## config.mk

```make
export PLATFORM = asap7
export DESIGN_NAME = mem_port_arbiter
export DESIGN_NICKNAME = d
export VERILOG_FILES = /design/src/rtl/mem_port_arbiter.sv
export SDC_FILE = /design/constraint.sdc
export NUM_CORES = 1
export LEC_CHECK = 0
export ABC_AREA = 1
export ABC_CLOCK_PERIOD_IN_PS = 330
export BUFFER_PORTS_ARGS = -buffer_cell BUFx3_ASAP7_75t_R
export CORE_UTILIZATION = 49
export CORNER = TC
export DETAILED_ROUTE_END_ITERATION = 16
export PLACE_DENSITY = 0.95
export SKIP_LAST_GASP = 1
export SYNTH_ARGS = -nofsm -noshare
export SYNTH_HDL_FRONTEND = slang
export SYNTH_SLANG_ARGS = --single-unit
```

## constraint.sdc

```tcl
# times in ps, capacitances in fF
create_clock -name sysclk -period 330 [get_ports sysclk]
set_input_delay 49.5 -clock sysclk [delete_from_list [all_inputs] [get_ports sysclk]]
set_output_delay 49.5 -clock sysclk [all_outputs]
set_load 1 [all_outputs]
```

## src/rtl/mem_port_arbiter.sv

```systemverilog
// Two-requester round-robin arbiter in front of a single-port synchronous memory.
// Each access takes a GRANT cycle (memory enabled) followed by a DONE cycle (completion pulse).
module mem_port_arbiter #(
   parameter int unsigned ADDR_WIDTH = 13,
   parameter int unsigned DATA_WIDTH = 32
) (
   input  logic                  sysclk,
   input  logic                  rst,
   input  logic                  req0,
   input  logic [ADDR_WIDTH-1:0] addr0,
   input  logic [DATA_WIDTH-1:0] wdata0,
   input  logic [3:0]            wstrb0,
   output logic                  gnt0,
   output logic                  rvalid0,
   output logic [DATA_WIDTH-1:0] rdata0,
   input  logic                  req1,
   input  logic [ADDR_WIDTH-1:0] addr1,
   input  logic [DATA_WIDTH-1:0] wdata1,
   input  logic [3:0]            wstrb1,
   output logic                  gnt1,
   output logic                  rvalid1,
   output logic [DATA_WIDTH-1:0] rdata1,
   output logic [ADDR_WIDTH-1:0] mem_addr,
   output logic [DATA_WIDTH-1:0] mem_din,
   output logic [3:0]            mem_we,
   output logic                  mem_en,
   input  logic [DATA_WIDTH-1:0] mem_dout,
   output logic                  busy
);

   typedef enum logic [1:0] {StIdle, StGrant, StDone} state_e;

   state_e                state_q, state_d;
   logic                  owner_q, owner_d;
   logic                  last_q, last_d;
   logic [ADDR_WIDTH-1:0] addr_q, addr_d;
   logic [DATA_WIDTH-1:0] data_q, data_d;
   logic [3:0]            strb_q, strb_d;
   logic                  winner;

   // On a tie the requester that did not own the last access wins.
   always_comb begin
      if (req0 && req1) begin
         winner = ~last_q;
      end else begin
         winner = req1;
      end
   end

   always_comb begin
      state_d = state_q;
      owner_d = owner_q;
      last_d  = last_q;
      addr_d  = addr_q;
      data_d  = data_q;
      strb_d  = strb_q;
      case (state_q)
         StIdle, StDone: begin
            if (req0 || req1) begin
               state_d = StGrant;
               owner_d = winner;
               last_d  = winner;
               addr_d  = winner ? addr1  : addr0;
               data_d  = winner ? wdata1 : wdata0;
               strb_d  = winner ? wstrb1 : wstrb0;
            end else begin
               state_d = StIdle;
            end
         end
         StGrant: state_d = StDone;
         default: state_d = StIdle;
      endcase
   end

   always_ff @(posedge sysclk or negedge rst) begin
      if (!rst) begin
         state_q <= StIdle;
         owner_q <= 1'b0;
         last_q  <= 1'b1;
         addr_q  <= '0;
         data_q  <= '0;
         strb_q  <= '0;
      end else begin
         state_q <= state_d;
         owner_q <= owner_d;
         last_q  <= last_d;
         addr_q  <= addr_d;
         data_q  <= data_d;
         strb_q  <= strb_d;
      end
   end

   // Outputs decode from state so an asynchronous reset clears them immediately.
   assign mem_en   = (state_q == StGrant);
   assign mem_we   = mem_en ? strb_q : 4'h0;
   assign mem_addr = addr_q;
   assign mem_din  = data_q;
   assign gnt0     = mem_en && !owner_q;
   assign gnt1     = mem_en && owner_q;
   assign rvalid0  = (state_q == StDone) && !owner_q;
   assign rvalid1  = (state_q == StDone) && owner_q;
   assign rdata0   = rvalid0 ? mem_dout : '0;
   assign rdata1   = rvalid1 ? mem_dout : '0;
   assign busy     = (state_q != StIdle);

endmodule

```

# After elaboration in Yosys (flattened, before gate mapping)
# Cells that the tools add are included.
# W data, S select, Z words.
# totals
input_bits,134
elab_cells,29
output_inout_bits,119
reg_bits,53
# classes
eq_ne,2
n_mux,9
reduce_logical,11
bitwise_logic,1
# ops
op,n
$mux W32,3
$mux W13,1
$mux W4,2
$logic_and A1 B1 Y1,5
$pmux W2 S2,1
$eq A2 B1 Y1 const B,1
$eq A2 B2 Y1 const B,1
$logic_not A2 Y1,1
$mux W1,2
$reduce_and A2 Y1,1
$reduce_bool A2 Y1,1
$reduce_or A2 Y1,1
$logic_not A1 Y1,1
$logic_or A1 B1 Y1,1
$not A1 Y1,1

# Longest topological paths before layout
# Gate-level depths: netlist of the first run.
# logic_depth
depth_word,3
ltp_mapped,7
mapped_depth_nobuf,4

# Worst setup path before layout of the first run
# Ideal clock, no wire load.
# synth_path
path_type,register -> output
from,register state_q[0]
to,output port rdata1[10]
path_stages_with_launch,7
setup_slack_ps,98.8
path_buffers,2
t_required_ps,280.5
arrival_time_ps,181.7
path_cell_list,DFFASRHQNx1 BUFx6f INVx3 OR3x1 INVx2 BUFx3 AND2x2
# synth_between
elab_chain_cells,3
# synth_rtl
item,line,rtl
from (decl),33,"state_e state_q, state_d;"
from (signal assigned),77,state_q <= StIdle;
from (signal assigned),84,state_q <= state_d;
$eq A2 B2 Y1,101,assign rvalid1 = (state_q == StDone) && owner_q;
$logic_and A1 B1 Y1,101,
$mux W32,103,assign rdata1 = rvalid1 ? mem_dout : '0;
to (decl),22,"output logic [DATA_WIDTH-1:0] rdata1,"
# Every way passes these cells.

# Worst setup path after layout of the first run
# layout_path
from,register state_q[0]
to,output port rdata1[11]
# The elaborated chain is that of the path after synthesis.

==> summary.txt, run 1 <==
Final layout
  • Most frequent cells in the layout: BUFx3 (259), AND2x2 (113), AOI21x1 (99)
  • Most common cell after layout, fill and taps aside: BUFx3
  • Antenna diodes: 0
  • Post-layout util: 80.5%
  • Area grow syn2layout: 61.4%
  • Non-Filler Instances: 878
  • Nets@finish: 935
  • Share of cells above drive strength 1: 59.9%
  • Layout Cell Area excl Fill: 85.2 sq um

Routing
  • Wire length per cell: 1.78 um
  • Drt pass-1 iters: 3
  • Routed vias: 5039
  • Remaining routing DRC violations: 0
  • DRT antenna net count: 0
  • WL final: 1.57 mm
  • Initial DRC Count: 60
  • Via density: 5.74

Logic synthesis
  • Simple-Gate Fraction of Synth Area: 28.7%
  • Compound-Gate Fraction of Synth Area: 22.8%
  • Cell Area, Synth: 52.8 sq um
  • Top cells by area in the synthesized netlist: DFFASRHQNx1 (38%), AOI21x1 (22%), AND2x2 (19%)
  • Adder-cell share of the synthesized area: 0%
  • Post-Syn Area per Cell: 0.127 sq um
  • Register area share after synthesis: 38.1%
  • Count of state elements after synthesis: 53
  • Post-synthesis cell count: 416
  • Yosys cell types: 18
  • Yosys top cell by area: DFFASRHQNx1
  • Synth top area share: 38.1%
  • Post-synthesis xor/xnor area fraction: 0%
  • Yosys warns: 1
  • Main combinational cell family by area after synthesis: simple AND/OR/NAND/NOR gates

Clock network
  • Htree depth: 2
  • Clk buf depth: 2
  • Worst-skew pair later-pin latency: 60 ps
  • CTS tree: done
  • Sink Count: 53
  • CTS Buf Count: 5
  • Reg clk slew, reported paths: 46 ps
  • Clock root cell: BUFx2

Placement
  • Port bufs: 252
  • Routability congestion estimate: 0.558
  • Pre-CTS setup slack: 43.0 ps
  • Placed Cells: 774
  • Placement Cell Area: 77.2 sq um
  • Post-DP HPWL: 1.16 mm

Pwr
  • Internal: 468 uW
  • PD cells: 8420 mW/mm^2
  • Reg power frac: 34.7%
  • Maximum vdd drop: 3620 uV
  • P_sw: 250 uW
  • Gate power share: 50.9%
  • Clock share of power: 14.4%
  • Switching portion of total power: 34.8%
  • LEAKAGE: 75.8 nW

Timing
  • Worst rel slew slack: 46.5%
  • Crit share post-route: 96.5%
  • Fmax: 3.14 GHz
  • Worst setup margin: 11.4 ps
  • Final TNS setup: 0 ps
  • RSZ-0062 raised after global routing: yes
  • Clock skew: 6.86 ps
  • Hold Vio Cnt, Final: 0
  • Max-slew violation count: 0
  • Worst-Margin Slew: 171 ps
  • Clock period minus worst slack: 319 ps
  • Final setup violating endpoints: 0

Setup path
  • Reg2reg setup slack: 45 ps
  • Req. time, crit path: 281 ps
  • CP max FO: 33
  • Critical path class: reg -> out
  • WP data arrival: 269 ps
  • Nature of the critical path startpoint: flip-flop
  • Crit path capture type: primary output

Floorplanning
  • Number of I/O pins: 253
  • # rows: 38
  • Initial core utilization: 49.9%
  • Core Box Area: 106 sq um
  • Full die area: 153 sq um
  • Die W: 12.4 um
  • DIE HEIGHT: 12.4 um

Run status
  • Outcome: finished clean

Global route
  • Total congestion overflow: 0
  • Vias in the first global route: 4910
  • Total track usage: 11.7%
  • Largest net degree at the start of global routing: 60
  • Global-route wire length before repair: 2.32 mm

Run
  • # Max-Cap Violations: 0

Worst hold path
  • HP Class: in -> reg
[per-stage QoR]
stage | hold WS, ps | power [mW]
after floorplan | 22.8 | 0.443
after global placement | 64.1 | 0.572
after detailed placement | 64.7 | 0.577
after CTS | 0.0385 | 0.696
after global routing | 0.309 | 0.743
final | 4.56 | 0.718
[area by class of cell]
| class | instances | area, sq um |
|---|---|---|
| clock buffer | 7 | 0.773 |
| clock inverter | 1 | 0.0875 |
| fill | 494 | 20.6 |
| multi-input combinational | 276 | 27.3 |
| timing repair buffer | 355 | 29.9 |
| sequential | 53 | 20.1 |
| inverter | 57 | 2.58 |
| tie | 53 | 2.32 |
| tap | 76 | 2.22 |
[what timing repair did]
item,in CTS,in global routing
hold buffers,45,48
resized for setup,2,1
endpoints found under the setup margin,65,34
pin swaps,0,1
hold endpoints to repair,29,34
setup buffers,1,2
[power groups by stage]
stage          Combinational [mW]  Sequential (mW)  Clock (mW)
3_3_place_gp                0.317            0.255           0
6_report                    0.366            0.249       0.103
2_1_floorplan               0.193            0.250           0
3_5_place_dp                0.321            0.255           0
4_1_cts                     0.342            0.249       0.105
5_1_grt                     0.383            0.251       0.109
[per-layer routing]
layer / GRT usage [%] / wire, um / vias up / share of wire [%]
M5: 4.22 / 90 / 0 / 5.8
M4: 6.87 / 244 / 92 / 16
M7: 0 / 0 / - / 0
M6: 0 / 0 / 0 / 0
M2: 22.8 / 486 / 2567 / 31
M1: - / - / 1988 / -
M3: 23.6 / 742 / 392 / 47
[cell families after synthesis]
family | after synthesis
AND/OR/NAND/NOR | 173
AO/OA/AOI/OAI | 103
buffers and inverters | 86
flip-flops | 53
other | 1
[flip-flops by register name (all words and copies together), names as in the netlist]
name	cells
mem_addr	13
strb_q	4
owner_q	1
mem_din	32
state_q	2
last_q	1
[critical path, cell delays in order (launching register included)]
cell and delay, ps:
DFFASRHQNx1 74, INVx3 17, OR3x1 37, INVx4 30, AND2x2 31, BUFx3 17
[cell usage after synthesis]
cell         number
BUFx6f            5
DFFASRHQNx1      53
BUFx4f            2
NAND2x1          51
INVx3             1
AND3x1            6
BUFx3            12
OAI21x1           4
AND3x2            1
OR3x1             1
AND2x2          113
INVx2             2
AOI21x1          99
NOR2x1            1
BUFx12f           1
BUFx2             9
INVx1            54
TIEHIx1           1
[final timing paths]
path	startpoint	endpoint	depth (start not counted)
setup / recovery	state_q[0]	rdata1[11]	5
hold / removal	wdata1[10]	mem_din[10]	3
setup reg to reg	state_q[0]	mem_din[19]	6
hold reg to reg	last_q	last_q	1
max in group asynchronous	rst	last_q	2
min in group asynchronous	rst	mem_din[6]	2
No activity file was read; power rests on OpenSTA's default activity.
==> run 2: changes to the inputs <==
--- a/config.mk
+++ b/config.mk
@@ -7,11 +7,11 @@
 export LEC_CHECK = 0
 export ABC_AREA = 1
 export ABC_CLOCK_PERIOD_IN_PS = 330
-export BUFFER_PORTS_ARGS = -buffer_cell BUFx3_ASAP7_75t_R
-export CORE_UTILIZATION = 49
+export CORE_UTILIZATION = 50
 export CORNER = TC
 export DETAILED_ROUTE_END_ITERATION = 16
-export PLACE_DENSITY = 0.95
+export DONT_BUFFER_PORTS = 1
+export PLACE_DENSITY = 0.77
 export SKIP_LAST_GASP = 1
 export SYNTH_ARGS = -nofsm -noshare
 export SYNTH_HDL_FRONTEND = slang
==> run 2 against run 1 <==
The run now ends with setup timing unresolved. Combinational power fell by 28%. Power fell by 17%. First-iteration DRC count rose by 50%. Core utilization fell by 18 points.
==> summary.txt, run 2 (synthesis results as in run 1) <==
Final layout
  • Post-layout util: 62.9% (was 80.5%)
  • Share of cells above drive strength 1: 43.4% (was 59.9%)
  • Fillers: 496 (was 494)
  • Antenna diodes: 0 (unchanged)
  • Area grow syn2layout: 21.5% (was 61.4%)
  • Most common cell after layout, fill and taps aside: BUFx2 (was BUFx3)
  • Most frequent cells in the layout: BUFx2 (120), AND2x2 (113), AOI21x1 (99) (was BUFx3 (259), AND2x2 (113), AOI21x1 (99))
  • Max FFs per register: 32 (unchanged)
  • Nets@finish: 703 (was 935)
  • Non-Filler Instances: 643 (was 878)

Timing
  • Fmax: 2.63 GHz (was 3.14 GHz)
  • Max-slew violation count: 0 (unchanged)
  • Hold_ws: 3.28 ps (was 4.56 ps)
  • RSZ-0062 raised after global routing: no (was yes)
  • Clock period minus worst slack: 381 ps (was 319 ps)
  • Worst rel slew slack: 7.93% (was 46.5%)
  • Final setup violating endpoints: 31 (was 0)
  • Worst setup margin: -50.7 ps (was 11.4 ps)
  • Hold Vio Cnt, Final: 0 (unchanged)
  • Clock skew: 6.61 ps (was 6.86 ps)
  • Crit share post-route: 115% (was 96.5%)
  • Worst-Margin Slew: 295 ps (was 171 ps)

Clock network
  • Htree depth: 2 (unchanged)
  • Sink Count: 53 (unchanged)
  • CTS tree: done (unchanged)
  • CTS Buf Count: 5 (unchanged)
  • Clock root cell: BUFx2 (unchanged)
  • Worst-skew pair later-pin latency: 59 ps (was 60 ps)
  • Clk buf depth: 2 (unchanged)
  • Reg clk slew, reported paths: 47 ps (was 46 ps)

Routing
  • Via density: 6.28 (was 5.74)
  • Remaining routing DRC violations: 0 (unchanged)
  • Detail Route M3 WL: 583 um (was 742 um)
  • Highest Signal Layer: M5 (unchanged)
  • Initial DRC Count: 90 (was 60)
  • Drt pass-1 iters: 3 (unchanged)
  • Length of routed wiring on M2: 393 um (was 486 um)
  • DRT antenna net count: 0 (unchanged)
  • Routed vias: 4035 (was 5039)
  • DR WL M4: 224 um (was 244 um)
  • Wire length per cell: 2.02 um (was 1.78 um)
  • WL final: 1.30 mm (was 1.57 mm)

Setup path
  • Setup crit start: state_q[0] (unchanged)
  • Reg2reg start: state_q[0] (unchanged)
  • Req. time, crit path: 373 ps (was 281 ps)
  • WP data arrival: 423 ps (was 269 ps)
  • Worst Reg-to-Reg Cells: 7 (was 6)
  • Reg-to-reg endpoint: mem_addr[9] (was mem_din[19])
  • Critical path class: reg -> reg (was reg -> out)
  • Crit path capture type: flip-flop (was primary output)
  • CP max FO: 99 (was 33)
  • Nature of the critical path startpoint: flip-flop (unchanged)
  • Reg2reg setup slack: -51 ps (was 45 ps)

Pwr
  • Tot Pwr: 593 uW (was 718 uW)
  • LEAKAGE: 45.0 nW (was 75.8 nW)
  • PD cells: 9240 mW/mm^2 (was 8420 mW/mm^2)
  • Maximum vdd drop: 3160 uV (was 3620 uV)

Floorplanning
  • DIE HEIGHT: 12.3 um (was 12.4 um)
  • Core Box Area: 102 sq um (was 106 sq um)
  • # rows: 37 (was 38)
  • Initial core utilization: 51.8% (was 49.9%)
  • Full die area: 151 sq um (was 153 sq um)
  • Die W: 12.3 um (was 12.4 um)
  • Number of I/O pins: 253 (unchanged)

Run status
  • Outcome: finished, violations left (was finished clean)
  • Failing checks: setup timing

Worst hold path
  • HP Class: in -> reg (unchanged)
  • Worst hold start: wdata1[16] (was wdata1[10])
  • WHS Endpoint: mem_din[16] (was mem_din[10])
  • Worst hold stages: 3 (unchanged)

Run
  • # Max-Cap Violations: 0 (unchanged)

Global route
  • Vias in the first global route: 4189 (was 4910)
  • Global-route wire length before repair: 2.01 mm (was 2.32 mm)
  • Largest net degree at the start of global routing: 100 (was 60)
  • Total congestion overflow: 0 (unchanged)
  • Total track usage: 10.2% (was 11.7%)

Placement
  • Post-DP HPWL: 972 um (was 1.16 mm)
  • Placed Cells: 518 (was 774)
  • Port bufs: 0 (was 252)
  • Routability congestion estimate: 0.546 (was 0.558)
  • Pre-CTS setup slack: 48.9 ps (was 43.0 ps)
[run 2: cell types whose count changed in the layout (fill, tap and decap cells not counted), sizes merged]
| cell | before | now |
|---|---|---|
| BUF | 362 | 129 |
[run 2: through the flow]
stage / cell area (sq um) / setup TNS (ps)
2_1_floorplan: 55.1 / 0
6_report: 64.2 / -1085
3_5_place_dp: 54.8 / 0
3_3_place_gp: 54.8 / 0
4_1_cts: 63.3 / 0
5_1_grt: 64.2 / 0
[run 2: repair_timing]
item                       4_1_cts  5_1_grt
hold endpoints to repair       102       11
hold buffers                   103       11
gates resized for setup          1        1
setup buffers                    4        0
gates cloned                     0        0
setup endpoints to repair       64       32
[run 2: worst max-delay path by stage]
stage | endpoint | slack (ps)
2_1_floorplan | rdata1[10] | 99
3_3_place_gp | rdata1[8] | 56
3_5_place_dp | rdata1[30] | 49
4_1_cts | rdata1[30] | 6
5_1_grt | mem_din[5] | 7
6_report | mem_addr[9] | -51
[run 2: critical path, cell delays in order, from the launching register on]
cell and delay [ps]:
DFFASRHQNx1 76, BUFx3 26, BUFx3 23, OAI21x1 14, BUFx10 34, AND2x2 66
AOI21x1 14, BUFx2 21
[run 2: metal layers]
layer	vias to the layer above	global-route usage (%)
M7	-	0
M6	0	0
M5	0	4.54
M4	103	6.43
M3	365	20.2
M2	2044	19.4
M1	1523	-
[run 2: final cells by class]
cell class | instances | area [sq um] | share of cell area (%)
tie cells | 53 | 2.32 | 3.61
clock inverters | 1 | 0.102 | 0.159
flip-flops and latches | 53 | 20.1 | 31.3
clock buffers | 6 | 0.437 | 0.682
multi-input cells | 276 | 27.3 | 42.5
repair buffers | 123 | 9.21 | 14.4
inverters | 57 | 2.57 | 4.00
well taps | 74 | 2.16 | 3.36
[run 2: power breakdown]
group / internal, mW / switching [mW] / leakage (nW) / total, mW
Clock: 0.0206 / 0.0591 / 0.537 / 0.0798
Sequential: 0.224 / 0.0251 / 9.78 / 0.250
Combinational: 0.125 / 0.138 / 34.7 / 0.263
Total: 0.370 / 0.223 / 45.0 / 0.593
==> run 3: changes to the inputs <==
--- a/config.mk
+++ b/config.mk
@@ -7,6 +7,7 @@
 export LEC_CHECK = 0
 export ABC_AREA = 1
 export ABC_CLOCK_PERIOD_IN_PS = 330
+export CORE_ASPECT_RATIO = 1.1
 export CORE_UTILIZATION = 50
 export CORNER = TC
 export DETAILED_ROUTE_END_ITERATION = 16
==> run 3 against run 2 <==
Maximum frequency rose by 23%. Largest power group unchanged. Clock-buffer cell count rose by 1. Non-clock buffer count rose by 11. Power rose by 0.97%. The flow now finishes without violations.
==> summary.txt, run 3 (synthesis results as in run 1) <==
Run status
  • Outcome: finished clean (was finished, violations left)

Pwr
  • LEAKAGE: 46.0 nW (was 45.0 nW)
  • Maximum vdd drop: 3660 uV (was 3160 uV)
  • Tot Pwr: 598 uW (was 593 uW)
  • PD cells: 9170 mW/mm^2 (was 9240 mW/mm^2)

Routing
  • Routed vias: 4100 (was 4035)
  • Wire length per cell: 1.96 um (was 2.02 um)
  • Via density: 6.23 (was 6.28)
  • Length of routed wiring on M2: 359 um (was 393 um)
  • Initial DRC Count: 63 (was 90)
  • WL final: 1.29 mm (was 1.30 mm)
  • Drt pass-1 iters: 3 (unchanged)
  • DRT antenna net count: 0 (unchanged)
  • Remaining routing DRC violations: 0 (unchanged)
  • DR WL M4: 246 um (was 224 um)
  • Detail Route M3 WL: 581 um (was 583 um)

Clock network
  • Clock root cell: BUFx2 (unchanged)
  • Sink Count: 53 (unchanged)
  • Reg clk slew, reported paths: 44 ps (was 47 ps)
  • CTS Buf Count: 5 (unchanged)
  • Worst-skew pair later-pin latency: 58 ps (was 59 ps)
  • Htree depth: 2 (unchanged)
  • CTS tree: done (unchanged)
  • Clk buf depth: 2 (unchanged)

Setup path
  • CP max FO: 58 (was 99)
  • Crit path capture type: flip-flop (unchanged)
  • WP data arrival: 355 ps (was 423 ps)
  • Req. time, crit path: 375 ps (was 373 ps)
  • Critical path class: reg -> reg (unchanged)
  • Nature of the critical path startpoint: flip-flop (unchanged)

Placement
  • Port bufs: 0 (unchanged)
  • Placement Cell Area: 55.1 sq um (was 54.8 sq um)
  • Pre-CTS setup slack: 51.3 ps (was 48.9 ps)
  • Post-DP HPWL: 945 um (was 972 um)
  • Routability congestion estimate: 0.549 (was 0.546)

Global route
  • Vias in the first global route: 4162 (was 4189)
  • Total congestion overflow: 0 (unchanged)
  • Total track usage: 9.84% (was 10.2%)
  • Largest net degree at the start of global routing: 59 (was 100)
  • Global-route wire length before repair: 1.94 mm (was 2.01 mm)

Final layout
  • Layout Cell Area excl Fill: 65.2 sq um (was 64.2 sq um)
  • Most frequent cells in the layout: BUFx2 (130), AND2x2 (113), AOI21x1 (99) (was BUFx2 (120), AND2x2 (113), AOI21x1 (99))
  • Area grow syn2layout: 23.6% (was 21.5%)
  • Most common cell after layout, fill and taps aside: BUFx2 (unchanged)
  • Share of cells above drive strength 1: 44.5% (was 43.4%)
  • Max FFs per register: 32 (unchanged)
  • Nets@finish: 714 (was 703)
  • Antenna diodes: 0 (unchanged)

Timing
  • Max-slew violation count: 0 (unchanged)
  • RSZ-0062 raised after global routing: no (unchanged)
  • Worst setup margin: 20.2 ps (was -50.7 ps)
  • Worst rel slew slack: 26.4% (was 7.93%)
  • Clock period minus worst slack: 310 ps (was 381 ps)
  • Fmax: 3.23 GHz (was 2.63 GHz)
  • Final setup violating endpoints: 0 (was 31)
  • Clock skew: 6.16 ps (was 6.61 ps)
  • Hold Vio Cnt, Final: 0 (unchanged)
  • Final TNS setup: 0 ps (was -1085 ps)
  • Crit share post-route: 93.9% (was 115%)
  • Worst-Margin Slew: 236 ps (was 295 ps)

Floorplanning
  • Full die area: 151 sq um (about the same)
  • Core Box Area: 102 sq um (about the same)
  • DIE HEIGHT: 12.8 um (was 12.3 um)
  • Die W: 11.8 um (was 12.3 um)
  • Initial core utilization: 51.6% (was 51.8%)
  • Number of I/O pins: 253 (unchanged)
  • # rows: 39 (was 37)

Worst hold path
  • HP Class: in -> reg (unchanged)

Run
  • # Max-Cap Violations: 0 (unchanged)
==> run 3: changes by cell type in the layout (fill, tap and decap cells not counted), sizes merged <==
cell and delta:
INV -1, BUF +12
==> run 3: path summary, 6_finish.rpt <==
check | from | to | slack (ps) | depth (start not counted)
setup reg to reg | state_q[0] | mem_din[5] | 20 | 7
min in group asynchronous | rst | mem_addr[0] | 33 | 1
hold reg to reg | last_q | last_q | 62 | 1
max in group asynchronous | rst | last_q | 202 | 1
setup / recovery | state_q[0] | mem_din[5] | 20 | 7
hold / removal | wstrb1[2] | strb_q[2] | 4 | 3
==> run 3: cell type report <==
class / instances / area [sq um]
fill: 504 / 37.1
multi-input combinational: 276 / 27.3
sequential: 53 / 20.1
timing repair buffer: 134 / 10.1
inverter: 57 / 2.57
tie: 53 / 2.32
tap: 78 / 2.27
clock buffer: 7 / 0.612
==> run 3: through the flow <==
step	util [%]	std cells	hold WS, ps
4_1_cts	61.9	633	1.46
2_1_floorplan	-	468	22.8
6_report	63.7	658	3.81
3_3_place_gp	53.8	523	29.4
5_1_grt	63.7	658	0.0736
3_5_place_dp	53.8	523	29.2
==> run 3: layer usage <==
layer | GRT usage, % | part of all wire (%) | up-vias
M7 | 0 | 0 | -
M6 | 0 | 0 | 0
M5 | 5.17 | 7.8 | 0
M4 | 6.67 | 19 | 107
M3 | 18.5 | 45 | 374
M2 | 18.7 | 28 | 2074
M1 | - | - | 1545
==> run 3: critical path, stage by stage (launching register included) <==
cell         delay, ps
DFFASRHQNx1         75
BUFx3               26
BUFx3               23
OAI21x1             18
BUFx6f              34
AND2x2              48
AOI21x1             13
BUFx2               20
==> run 3: report_power, final <==
part	leakage (nW)	internal [mW]	total (mW)	switching [mW]
Clock	0.648	0.0287	0.0861	0.0574
Sequential	9.78	0.224	0.249	0.0246
Combinational	35.6	0.124	0.263	0.140
Total	46.0	0.377	0.598	0.222
==> run 3: timing repair <==
item / CTS / global route
hold buffers: 99 / 25
endpoints found under the hold margin: 102 / 25
endpoints found under the setup margin: 64 / 32
setup buffers: 4 / 0
gates cloned: 0 / 0
resized for setup: 1 / 1
